`src/rtl/parity_frame_pkg.sv`:
```
// Shared definitions for the parity-framed serial link (receive and transmit sides).
package parity_frame_pkg;

  localparam int unsigned STATE_W  = 3;
  localparam int unsigned PAR_EVEN = 0;
  localparam int unsigned PAR_ODD  = 1;

  typedef enum logic [STATE_W-1:0] {
    ST_IDLE   = 3'd0,
    ST_DATA   = 3'd1,
    ST_PARITY = 3'd2,
    ST_STOP   = 3'd3,
    ST_BREAK  = 3'd4
  } state_t;

endpackage

```
`src/rtl/parity_tree.sv`:
```
// Parameterized XOR reduction; returns 1 when an odd number of input bits are set.
module parity_tree #(
  parameter int unsigned WIDTH = 9
) (
  input  logic [WIDTH-1:0] i_data,
  output logic             o_parity
);

  assign o_parity = ^i_data;

endmodule

```
`src/rtl/parity_frame_rx.sv`:
```
// Frame receiver: start, DATA_W data bits LSB-first, parity, stop; valid/ready output and saturating error count.
module parity_frame_rx
  import parity_frame_pkg::*;
#(
  parameter int unsigned DATA_W     = 8,
  parameter int unsigned PARITY_ODD = PAR_EVEN,
  parameter int unsigned CNT_W      = 8
) (
  input  logic              clk,
  input  logic              rst,
  input  logic              bit_en,
  input  logic              rx_bit,
  output logic [DATA_W-1:0] data_out,
  output logic              data_valid,
  input  logic              data_ready,
  output logic              parity_err,
  output logic              frame_err,
  output logic              overrun,
  output logic [CNT_W-1:0]  err_cnt,
  output logic              busy
);

  localparam int unsigned     IDX_W    = (DATA_W > 1) ? $clog2(DATA_W) : 1;
  localparam logic [IDX_W-1:0] IDX_LAST = IDX_W'(DATA_W - 1);
  localparam logic [CNT_W:0]   CNT_MAX  = {1'b0, {CNT_W{1'b1}}};

  state_t            r_state, w_state_nxt;
  logic [IDX_W-1:0]  r_idx, w_idx_nxt;
  logic [DATA_W-1:0] r_shift, w_shift_nxt;
  logic              r_par, w_par_nxt;
  logic [DATA_W-1:0] r_data, w_data_nxt;
  logic              r_valid, w_valid_nxt;
  logic              r_perr, w_perr_nxt;
  logic              r_ferr, w_ferr_nxt;
  logic              r_ovr, w_ovr_nxt;
  logic [CNT_W-1:0]  r_cnt, w_cnt_nxt;
  logic              r_busy;
  logic              w_xor;
  logic              w_par_ok;
  logic [1:0]        w_inc;
  logic [CNT_W:0]    w_cnt_sum;

  parity_tree #(.WIDTH(DATA_W + 1)) u_parity_tree (
    .i_data   ({r_shift, r_par}),
    .o_parity (w_xor)
  );

  assign w_par_ok = (w_xor == 1'(PARITY_ODD));

  // Next-state and datapath updates; nothing advances without a bit strobe except the output handshake.
  always_comb begin
    w_state_nxt = r_state;
    w_idx_nxt   = r_idx;
    w_shift_nxt = r_shift;
    w_par_nxt   = r_par;
    w_data_nxt  = r_data;
    w_valid_nxt = r_valid & ~data_ready;
    w_perr_nxt  = 1'b0;
    w_ferr_nxt  = 1'b0;
    w_ovr_nxt   = 1'b0;
    if (bit_en) begin
      case (r_state)
        ST_IDLE: begin
          if (!rx_bit) begin
            w_state_nxt = ST_DATA;
            w_idx_nxt   = '0;
            w_shift_nxt = '0;
          end
        end
        ST_DATA: begin
          w_shift_nxt[r_idx] = rx_bit;
          if (r_idx == IDX_LAST) begin
            w_state_nxt = ST_PARITY;
          end else begin
            w_idx_nxt = r_idx + IDX_W'(1);
          end
        end
        ST_PARITY: begin
          w_par_nxt   = rx_bit;
          w_state_nxt = ST_STOP;
        end
        ST_STOP: begin
          if (rx_bit) begin
            w_state_nxt = ST_IDLE;
            if (!w_par_ok) begin
              w_perr_nxt = 1'b1;
            end else if (!r_valid || data_ready) begin
              w_data_nxt  = r_shift;
              w_valid_nxt = 1'b1;
            end else begin
              w_ovr_nxt = 1'b1;
            end
          end else begin
            w_state_nxt = ST_BREAK;
            w_ferr_nxt  = 1'b1;
            w_perr_nxt  = ~w_par_ok;
          end
        end
        ST_BREAK: begin
          if (rx_bit) begin
            w_state_nxt = ST_IDLE;
          end
        end
        default: begin
          w_state_nxt = ST_IDLE;
        end
      endcase
    end
  end

  // Saturating add of this cycle's error events (0..2).
  assign w_inc     = {1'b0, w_perr_nxt} + {1'b0, w_ferr_nxt} + {1'b0, w_ovr_nxt};
  assign w_cnt_sum = (CNT_W + 1)'(r_cnt) + (CNT_W + 1)'(w_inc);
  assign w_cnt_nxt = (w_cnt_sum > CNT_MAX) ? {CNT_W{1'b1}} : w_cnt_sum[CNT_W-1:0];

  always_ff @(posedge clk) begin
    if (rst) begin
      r_state <= ST_IDLE;
      r_idx   <= '0;
      r_shift <= '0;
      r_par   <= 1'b0;
      r_data  <= '0;
      r_valid <= 1'b0;
      r_perr  <= 1'b0;
      r_ferr  <= 1'b0;
      r_ovr   <= 1'b0;
      r_cnt   <= '0;
      r_busy  <= 1'b0;
    end else begin
      r_state <= w_state_nxt;
      r_idx   <= w_idx_nxt;
      r_shift <= w_shift_nxt;
      r_par   <= w_par_nxt;
      r_data  <= w_data_nxt;
      r_valid <= w_valid_nxt;
      r_perr  <= w_perr_nxt;
      r_ferr  <= w_ferr_nxt;
      r_ovr   <= w_ovr_nxt;
      r_cnt   <= w_cnt_nxt;
      r_busy  <= (w_state_nxt != ST_IDLE);
    end
  end

  assign data_out   = r_data;
  assign data_valid = r_valid;
  assign parity_err = r_perr;
  assign frame_err  = r_ferr;
  assign overrun    = r_ovr;
  assign err_cnt    = r_cnt;
  assign busy       = r_busy;

endmodule

```
`config.mk`:
```
export PLATFORM = asap7
export DESIGN_NAME = parity_frame_rx
export DESIGN_NICKNAME = d
export VERILOG_FILES = /design/src/rtl/parity_frame_pkg.sv /design/src/rtl/parity_tree.sv /design/src/rtl/parity_frame_rx.sv
export SDC_FILE = /design/constraint.sdc
export NUM_CORES = 1
export LEC_CHECK = 0
export BUFFER_PORTS_ARGS = -buffer_cell BUFx4_ASAP7_75t_R
export CORE_ASPECT_RATIO = 0.8
export CORE_UTILIZATION = 50
export CORNER = WC
export CTS_CLUSTER_DIAMETER = 5
export DETAILED_ROUTE_END_ITERATION = 12
export PLACE_DENSITY = 0.74
export SLEW_MARGIN = 20
export SYNTH_ARGS = -nofsm -noshare
export SYNTH_HDL_FRONTEND = slang
export SYNTH_SLANG_ARGS = --single-unit
export TNS_END_PERCENT = 10
```
`constraint.sdc`:
```
# times in ps, capacitances in fF
create_clock -name clk -period 2340 [get_ports clk]
set_input_delay 351 -clock clk [delete_from_list [all_inputs] [get_ports clk]]
set_output_delay 351 -clock clk [all_outputs]
set_load 1 [all_outputs]
```
### Word level (Yosys, flattened, before mapping)

Index checks and enable logic that the tools add are counted.

| cells by class | value |
|---|---|
| add/sub/neg operators | 4 |
| multipliers | 0 |
| divide/modulo/power cells | 0 |
| $lt $le $gt $ge | 3 |
| eq/ne operators | 7 |
| shift-type cells | 0 |
| muxes and demuxes | 32 |
| bitwise logic cells | 3 |
| reductions and logical operators | 11 |

Operators by type and width:

| kind | number |
|---|---|
| 3-bit 2-to-1 mux | 7 |
| 1-bit 2-to-1 mux | 18 |
| 8-bit 2-to-1 mux | 2 |
| 8-bit case mux with 2 select lines | 1 |
| 3-bit case mux with 5 select lines | 1 |
| 8-bit by 2-bit adder with 9-bit output | 1 |
| 9-bit by 8-bit > comparator with 1-bit output (second input constant) | 1 |
| 9-bit parity | 1 |
| 8-bit bitwise mux | 1 |
| 3-bit by 2-bit == test with 1-bit output (second input constant) | 2 |
| 3-bit == test (second input constant) | 2 |
| 3-bit case mux with 2 select lines | 1 |
| 5-bit AND reduction | 1 |
| 3-bit by 4-bit less-than comparator with 1-bit output (second input constant) | 1 |
| 2-bit inequality test (second input constant) | 2 |
| 4-bit AND reduction | 1 |
| 3-bit by 1-bit adder with 3-bit output (second input constant) | 1 |
| 1-bit demux with 3-bit select | 1 |
| 3-bit by 1-bit == test with 1-bit output (second input constant) | 1 |
| 3-bit by 1-bit greater-or-equal comparator with 1-bit output (second input constant) | 1 |
| 3-bit logical NOT | 1 |
| 3-bit AND reduction | 1 |
| 3-bit nonzero test | 1 |
| 1-bit by 1-bit adder with 2-bit output | 1 |
| other kinds (8) | 9 |

| word-level totals | value |
|---|---|
| flip-flop bits (word level) | 36 |
| bits in latches | 0 |
| memory bits (writable) | 0 |
| bits in read-only memories | 0 |
| input port bits | 5 |
| output and inout bits | 21 |
| memories | 0 |

### Logic depth before layout (Yosys ltp)

Gate-level depths: netlist of run 1.

| logic depth | value |
|---|---|
| depth after elaboration | 11 |
| gate-level depth with buffers | 17 |
| depth with buffers taken out | 15 |

### Cells and area by module

A second synthesis of run 1 with hierarchy kept.

| second synthesis, totals | value |
|---|---|
| cells, all modules | 231 |
| area, all modules | 28.387 µm² |

Modules (own cells, without submodules):

| module | instances | cells an instance | area each (µm²) |
|---|---|---|---|
| parity_frame_rx | 1 | 223 | 27.060 |
| parity_tree | 1 | 8 | 1.327 |

### Worst setup path after synthesis of run 1

Ideal clock, no wire load.

| timing | value |
|---|---|
| kind | input to register |
| start | in bit_en |
| end | reg r_cnt[1] (netlist: err_cnt[1]) |
| arrival time | 1047.0 ps |
| required time | 2310.1 ps |
| path slack | 1263.2 ps |
| stages | 16 |
| cells stage by stage | BUFx6f -> INVx2 -> OR4x1 -> INVx1 -> AND3x1 -> AND2x2 -> FAx1 -> OR3x1 -> FAx1 -> INVx1 -> OR3x1 -> OR2x2 -> OR3x1 -> OR2x2 -> BUFx2 -> AOI21x1 |

RTL lines:

| what | RTL line | source |
|---|---|---|
| from (decl) | parity_frame_rx.sv:11 | `input logic bit_en,` |
| 1-bit 2-to-1 mux * | parity_frame_rx.sv:61 | `if (bit_en) begin` |
| named net w_ovr_nxt | parity_frame_rx.sv:35 | `logic r_ovr, w_ovr_nxt;` |
| 2-bit by 1-bit adder with 2-bit output * | parity_frame_rx.sv:112 | `assign w_inc = {1'b0, w_perr_nxt} + {1'b0, w_ferr_nxt} + {1'b0, w_ovr_nxt};` |
| 8-bit by 2-bit adder with 9-bit output * | parity_frame_rx.sv:113 | `assign w_cnt_sum = (CNT_W + 1)'(r_cnt) + (CNT_W + 1)'(w_inc);` |
| 9-bit by 8-bit > comparator with 1-bit output | parity_frame_rx.sv:114 | `assign w_cnt_nxt = (w_cnt_sum > CNT_MAX) ? {CNT_W{1'b1}} : w_cnt_sum[CNT_W-1:0];` |
| 8-bit 2-to-1 mux * | parity_frame_rx.sv:114 |  |
| to (signal assigned) | parity_frame_rx.sv:139 | `r_cnt <= w_cnt_nxt;` |
| to (decl) | parity_frame_rx.sv:36 | `logic [CNT_W-1:0] r_cnt, w_cnt_nxt;` |

Mark *: on every way through the listed nets, which the timed path passes. The rest lies on a longest branch.
A chain may end at the register's enable or synchronous reset.

### Final worst setup path of run 1

Same ends and word-level chain as after synthesis.

==> metrics.cfg, run 1 <==
[outcome]
status = completed

[global_route]
grt_start_max_net_pins = 20
grt_first_pass_wirelength_um = 722
grt-ovfl-total = 0
first_global_vias = 1636
grtUsageTotal_pct = 5.93

[layout]
antenna_cells = 0
multi_input_area_sq_um = 13.7
nets = 245
layout-drive-gt1-share_pct = 29.7
utilization_pct = 56.9
nFillCells = 302
fin_area_sq_um = 31.3
regArea_sq_um = 10.5
stdcell_count = 287
syn_to_final_growth_pct = 7.57

[timing]
clock_skew_ps = 8.14
fmax_ghz = 0.971
setup_ws_ps = 1311
slew_violations = 0
hold_viol_final = 0
finalCritPeriodShare_pct = 44.0
layout_min_cycle_time_ps = 1029
setup_tns_ps = 0
finalSetupViolCount = 0
relSlewSlack_pct = 49.3
worst_pin_slew_ps = 162
rsz0062_at_grt = no

[place]
routabilityCongestion = 0.491
dp_slack_ps = 1226
port-buffer-count = 25
placed_cells = 279
dpl_cell_area_sq_um = 30.2
dpl.hpwl_um = 322

[logic_synthesis]
synth_top_area_share_pct = 36.1
ys_ff_latch = 36
synth_cell_type_count = 31
syn_area_sq_um = 29.1
ys.warnings.count = 1
netlist_top_cells_area = DFFHQNx1 (36%), INVx1 (6.8%), BUFx6f (6.0%)
syn_avg_cell_area_sq_um = 0.125
synth-seq-area-share_pct = 36.1
yosys.area.top_type = DFFHQNx1
synth_nets = 239
synth_cells = 232

[clock_network]
cts_buffers = 5
cts.sink_count = 36
cts_hold_buf = 0
htreeDepth = 2
post_cts_resized = 0
clock_path_buffers = 2
clk_root_buffer_cell = BUFx2
cts_tree = done
clk_latency_ps = 78
postCtsSetupRepairBufs = 0
path_clk_slew_ps = 57

[hold_path]
hold_path.class = reg -> reg
hold_path_depth = 1
hold_start = err_cnt[7]$_SDFF_PP0_
min_to = err_cnt[7]$_SDFF_PP0_

[critical_path]
critPathLaunchType = input pin
rr_startpoint = r_shift[6]$_SDFFE_PP0P_
cp.required_ps = 2394
r2r-end = err_cnt[1]$_SDFF_PP0_
crit_type = in -> reg
rrSetupSlack_ps = 1418
worst_r2r_path_depth = 15
cp-end-kind = flip-flop
arrival_ps = 1084
crit_fanout = 9

[route]
num_vias = 1741
avgViaCountPerCell = 6.07
drc_errors = 0
wl_per_cell_um = 1.49
m3_length_um = 190
drt_iter0_drc = 53
wl_m4_um = 34
dr.pass1.iters = 2
m2Wirelength_um = 193
ant_nets = 0
drt-total-wl_um = 427

[pwr]
power_leakage_nw = 449
ir_drop_uv = 304
p_per_area_nw_per_um2 = 949

[floorplanning]
core-area_sq_um = 54.9
io_pins = 26
initial_core_util_pct = 52.9
die_height_um = 8.82
die_area_sq_um = 92.8
num_rows = 24
dieWidth_um = 10.5

[job]
maxCapViolations = 0

## kinds of logic (layout without fill, tap and decap cells)
kind of cell    count (synthesis)  count (layout)  synth area share (%)
buf+inv                        72              79                  16.7
simple gates                   57              57                  17.9
compound gates                 53              53                  21.2
flops                          36              36                  36.1
xor+xnor                       12              12                  6.77
fa+ha+maj                       2               2                  1.40
## worst max-delay path: stages
cell and delay, ps:
BUFx4 38, INVx2 22, OR4x1 83, INVx1 28, AND3x1 48, AND2x2 39
FAx1 88, OR3x1 64, FAx1 55, INVx1 24, OR3x1 58, OR2x2 49
OR3x1 53, OR2x2 58, AOI21x1 23
## cells in the final DEF (no fill, tap or decap), types with 2 or more instances in the layout
| cell | instances |
|---|---|
| OR4x1 | 4 |
| NAND2x1 | 14 |
| AOI211x1 | 6 |
| OA21x2 | 4 |
| OA211x2 | 14 |
| FAx1 | 2 |
| AO21x1 | 13 |
| OR2x2 | 4 |
| OAI21x1 | 2 |
| AND3x1 | 10 |
| AND2x2 | 3 |
| NOR2x1 | 6 |
| AND4x1 | 3 |
| INVx1 | 45 |
| XOR2x2 | 2 |
| XNOR2x1 | 3 |
| DFFHQNx1 | 36 |
| BUFx2 | 5 |
| AOI21x1 | 11 |
| XNOR2x2 | 7 |
| BUFx4 | 25 |
| OR3x1 | 10 |
## power by group
group	internal (W)	total [W]	switching, W
clock	0.00000661	0.0000116	0.00000501
combinational	0.00000114	0.00000310	0.00000162
sequential	0.0000146	0.0000149	0.000000263
## worst max-delay path by stage
stage,to,cells after the start,start,slack (ps)
finish,err_cnt[1]$_SDFF_PP0_,15,bit_en,1311
global route,err_cnt[2]$_SDFF_PP0_,15,bit_en,1287
CTS,err_cnt[2]$_SDFF_PP0_,15,bit_en,1310
detailed placement,err_cnt[1]$_SDFF_PP0_,15,bit_en,1226
global placement,err_cnt[1]$_SDFF_PP0_,15,bit_en,1242
floorplan,err_cnt[1]$_SDFF_PP0_,16,bit_en,1263
## synthesized netlist by cell type, drive strengths merged
master / number
AND2: 3
AND3: 10
AND4: 3
AND5: 1
AO21: 13
AO32: 1
AOI21: 11
AOI211: 6
AOI22: 1
BUF: 26
DFFHQN: 36
FA: 2
INV: 46
NAND2: 15
NOR2: 6
OA21: 4
OA211: 14
OA22: 1
OAI21: 2
OR2: 4
OR3: 11
OR4: 4
XNOR2: 10
XOR2: 2
## state kept, by name, summed over array words and instances (netlist names)
signal      count
busy            1
overrun         1
parity_err      1
data_out        8
r_shift         8
r_par           1
frame_err       1
r_idx           3
r_state         3
data_valid      1
err_cnt         8
## per-layer routing
metal,up-vias,GRT usage [%],part of all wire (%)
M7,-,0,0
M6,0,0,0
M5,0,1.06,1.9
M4,17,2.45,8.0
M3,71,10.6,44
M2,911,14.8,45
M1,742,-,-
## metrics by stage
step | power [W] | hold WS (ps)
5_1_grt | 0.0000304 | 86.1
3_5_place_dp | 0.0000187 | 84.0
3_3_place_gp | 0.0000187 | 84.1
4_1_cts | 0.0000298 | 83.1
2_1_floorplan | 0.0000186 | 81.1
6_report | 0.0000297 | 82.9
## cell type report
cell class                      instances  share of cell area, %
Sequential cell                        36                   33.6
Timing Repair Buffer                   25                   8.16
Tap cell                               48                   4.48
Multi-Input combinational cell        124                   43.9
Inverter                               46                   6.48
Clock buffer                            7                   3.22
Clock inverter                          1                  0.233
(Power assumes the default switching activity.)
==> run 2, diff against run 1 <==
Settings changed: PLACE_DENSITY 0.74 to 0.76.
Clock period 2340 ps to 870 ps, I/O delays scaled along.
==> run 2 against run 1 <==
Clock skew rose by 0.50 ps. Hold slack better by 6.2 ps. Routed wire length increased by 2.1%. Register-to-register slack worse by 1400 ps. Combinational power rose to 2.6 times the previous value. Largest power group unchanged.
==> metrics.cfg, run 2 (synthesis results as in run 1) <==
[job]
maxCapViolations = 0

[timing]
timing.hold.ws_ps = 89.1
hold_viol_final = 0
worst_pin_slew_ps = 162
layout_min_cycle_time_ps = 842
setup_tns_ps = 0
fmax_ghz = 1.19
finalCritPeriodShare_pct = 96.8
setup_ws_ps = 27.9
slew_violations = 0
rsz0062_at_grt = no
clock_skew_ps = 8.64
finalSetupViolCount = 0
relSlewSlack_pct = 49.4

[critical_path]
crit_type = reg -> reg
rr_startpoint = r_shift[3]$_SDFFE_PP0P_
cp.required_ps = 926
crit_chain = XNOR2x2 -> XNOR2x1 -> XNOR2x1 -> XNOR2x1 -> AND3x1 -> AND2x2 -> FAx1 -> OR3x1 -> FAx1 -> INVx1 -> OR3x1 -> OR2x2 -> OR3x1 -> OR2x2 -> AOI21x1
crit_fanout = 6
cp-end-kind = flip-flop
startpoint = r_shift[3]$_SDFFE_PP0P_
arrival_ps = 898
max_stage_delay_ps = 103
critPathLaunchType = flip-flop
cpMaxStageDelayCell = DFFHQNx1

[place]
dpl.hpwl_um = 336
dpl_cell_area_sq_um = 30.6
routabilityCongestion = 0.499
port-buffer-count = 25
dp_slack_ps = 13.1

[floorplanning]
core-area_sq_um = 54.9
initial_core_util_pct = 52.9
io_pins = 26
dieWidth_um = 10.5
num_rows = 24
die_height_um = 8.82
die_area_sq_um = 92.8

[clock_network]
clk_root_buffer_cell = BUFx2
cts.sink_count = 36
cts_buffers = 5
cts_hold_buf = 0
path_clk_slew_ps = 50
postCtsSetupRepairBufs = 0
post_cts_resized = 0
htreeDepth = 2
clk_latency_ps = 78
clock_path_buffers = 2
cts_tree = done

[route]
wl_per_cell_um = 1.49
dr.pass1.iters = 2
drc_errors = 0
drt_iter0_drc = 13
num_vias = 1804
ant_nets = 0
drt-total-wl_um = 436
avgViaCountPerCell = 6.18

[hold_path]
hold_start = err_cnt[7]$_SDFF_PP0_
hold_path.class = reg -> reg

[pwr]
ir_drop_uv = 646
power_leakage_nw = 448
switching_power_w = 0.0000172
seqPwrFrac_pct = 57.6
comb_power_share_pct = 11.7
p_per_area_nw_per_um2 = 2220
intPower_w = 0.0000518
clkPwrFrac_pct = 30.7
p_total_w = 0.0000694
switching_share_pct = 24.8

[layout]
antenna_cells = 0
layout_common_cells = INVx1 (45), DFFHQNx1 (36), BUFx4 (25)
syn_to_final_growth_pct = 7.57
final_common_cell = INVx1
nets = 251
fin_area_sq_um = 31.3
layout-drive-gt1-share_pct = 31.1

[global_route]
grt_start_max_net_pins = 20
grt-ovfl-total = 0
grt_first_pass_wirelength_um = 743
first_global_vias = 1690
grtUsageTotal_pct = 6.22

[outcome]
status = completed

## run 2: changes by cell type in the layout (fill, tap and decap cells not counted), sizes merged
cell  before  now
BUF       32   38
INV       47   46
## run 2: through the flow
stage | util, % | std cells
2_1_floorplan | - | 232
3_3_place_gp | 55.6 | 284
3_5_place_dp | 55.6 | 284
4_1_cts | 56.8 | 291
5_1_grt | 56.9 | 292
6_report | 56.9 | 292
## run 2: critical path: cells and delay by family (launching register included)
family	cells	cell delay [ps]
AND/OR/NAND/NOR	7	358
XOR/XNOR	4	179
adder cells (fa/ha/maj)	2	132
flip-flops	1	103
AO/OA/AOI/OAI	1	23
buffers and inverters	1	22
## run 2: routing by layer
| metal | vias to the layer above | track usage (%) | wire length, um |
|---|---|---|---|
| M6 | 0 | 0 | 0 |
| M7 | - | 0 | 0 |
| M1 | 754 | - | - |
| M3 | 104 | 11.4 | 198 |
| M5 | 0 | 2.22 | 14 |
| M2 | 925 | 14.3 | 174 |
| M4 | 21 | 2.53 | 48 |
## run 2: cell type report
class                   instances  area [sq um]
repair buffers                 31          2.99
well taps                      48          1.40
clock buffers                   7         0.642
inverters                      46          2.03
fillers                       295          23.7
multi-input cells             124          13.7
flip-flops and latches         36          10.5
## run 2: path summary, 6_finish.rpt
| check | slack (ps) | endpoint | cells after the start |
|---|---|---|---|
| worst max-delay path | 28 | err_cnt[1]$_SDFF_PP0_ | 15 |
| worst min-delay path | 89 | err_cnt[7]$_SDFF_PP0_ | 1 |
| worst max register to register | 28 | err_cnt[1]$_SDFF_PP0_ | 15 |
| worst min register to register | 89 | err_cnt[7]$_SDFF_PP0_ | 1 |
## run 2: power by group through the flow
stage	sequential (W)	clock, W	combinational, W
5_1_grt	0.0000401	0.0000223	0.00000860
4_1_cts	0.0000400	0.0000215	0.00000818
3_5_place_dp	0.0000417	0	0.00000818
3_3_place_gp	0.0000417	0	0.00000813
2_1_floorplan	0.0000413	0	0.00000786
6_report	0.0000400	0.0000213	0.00000813
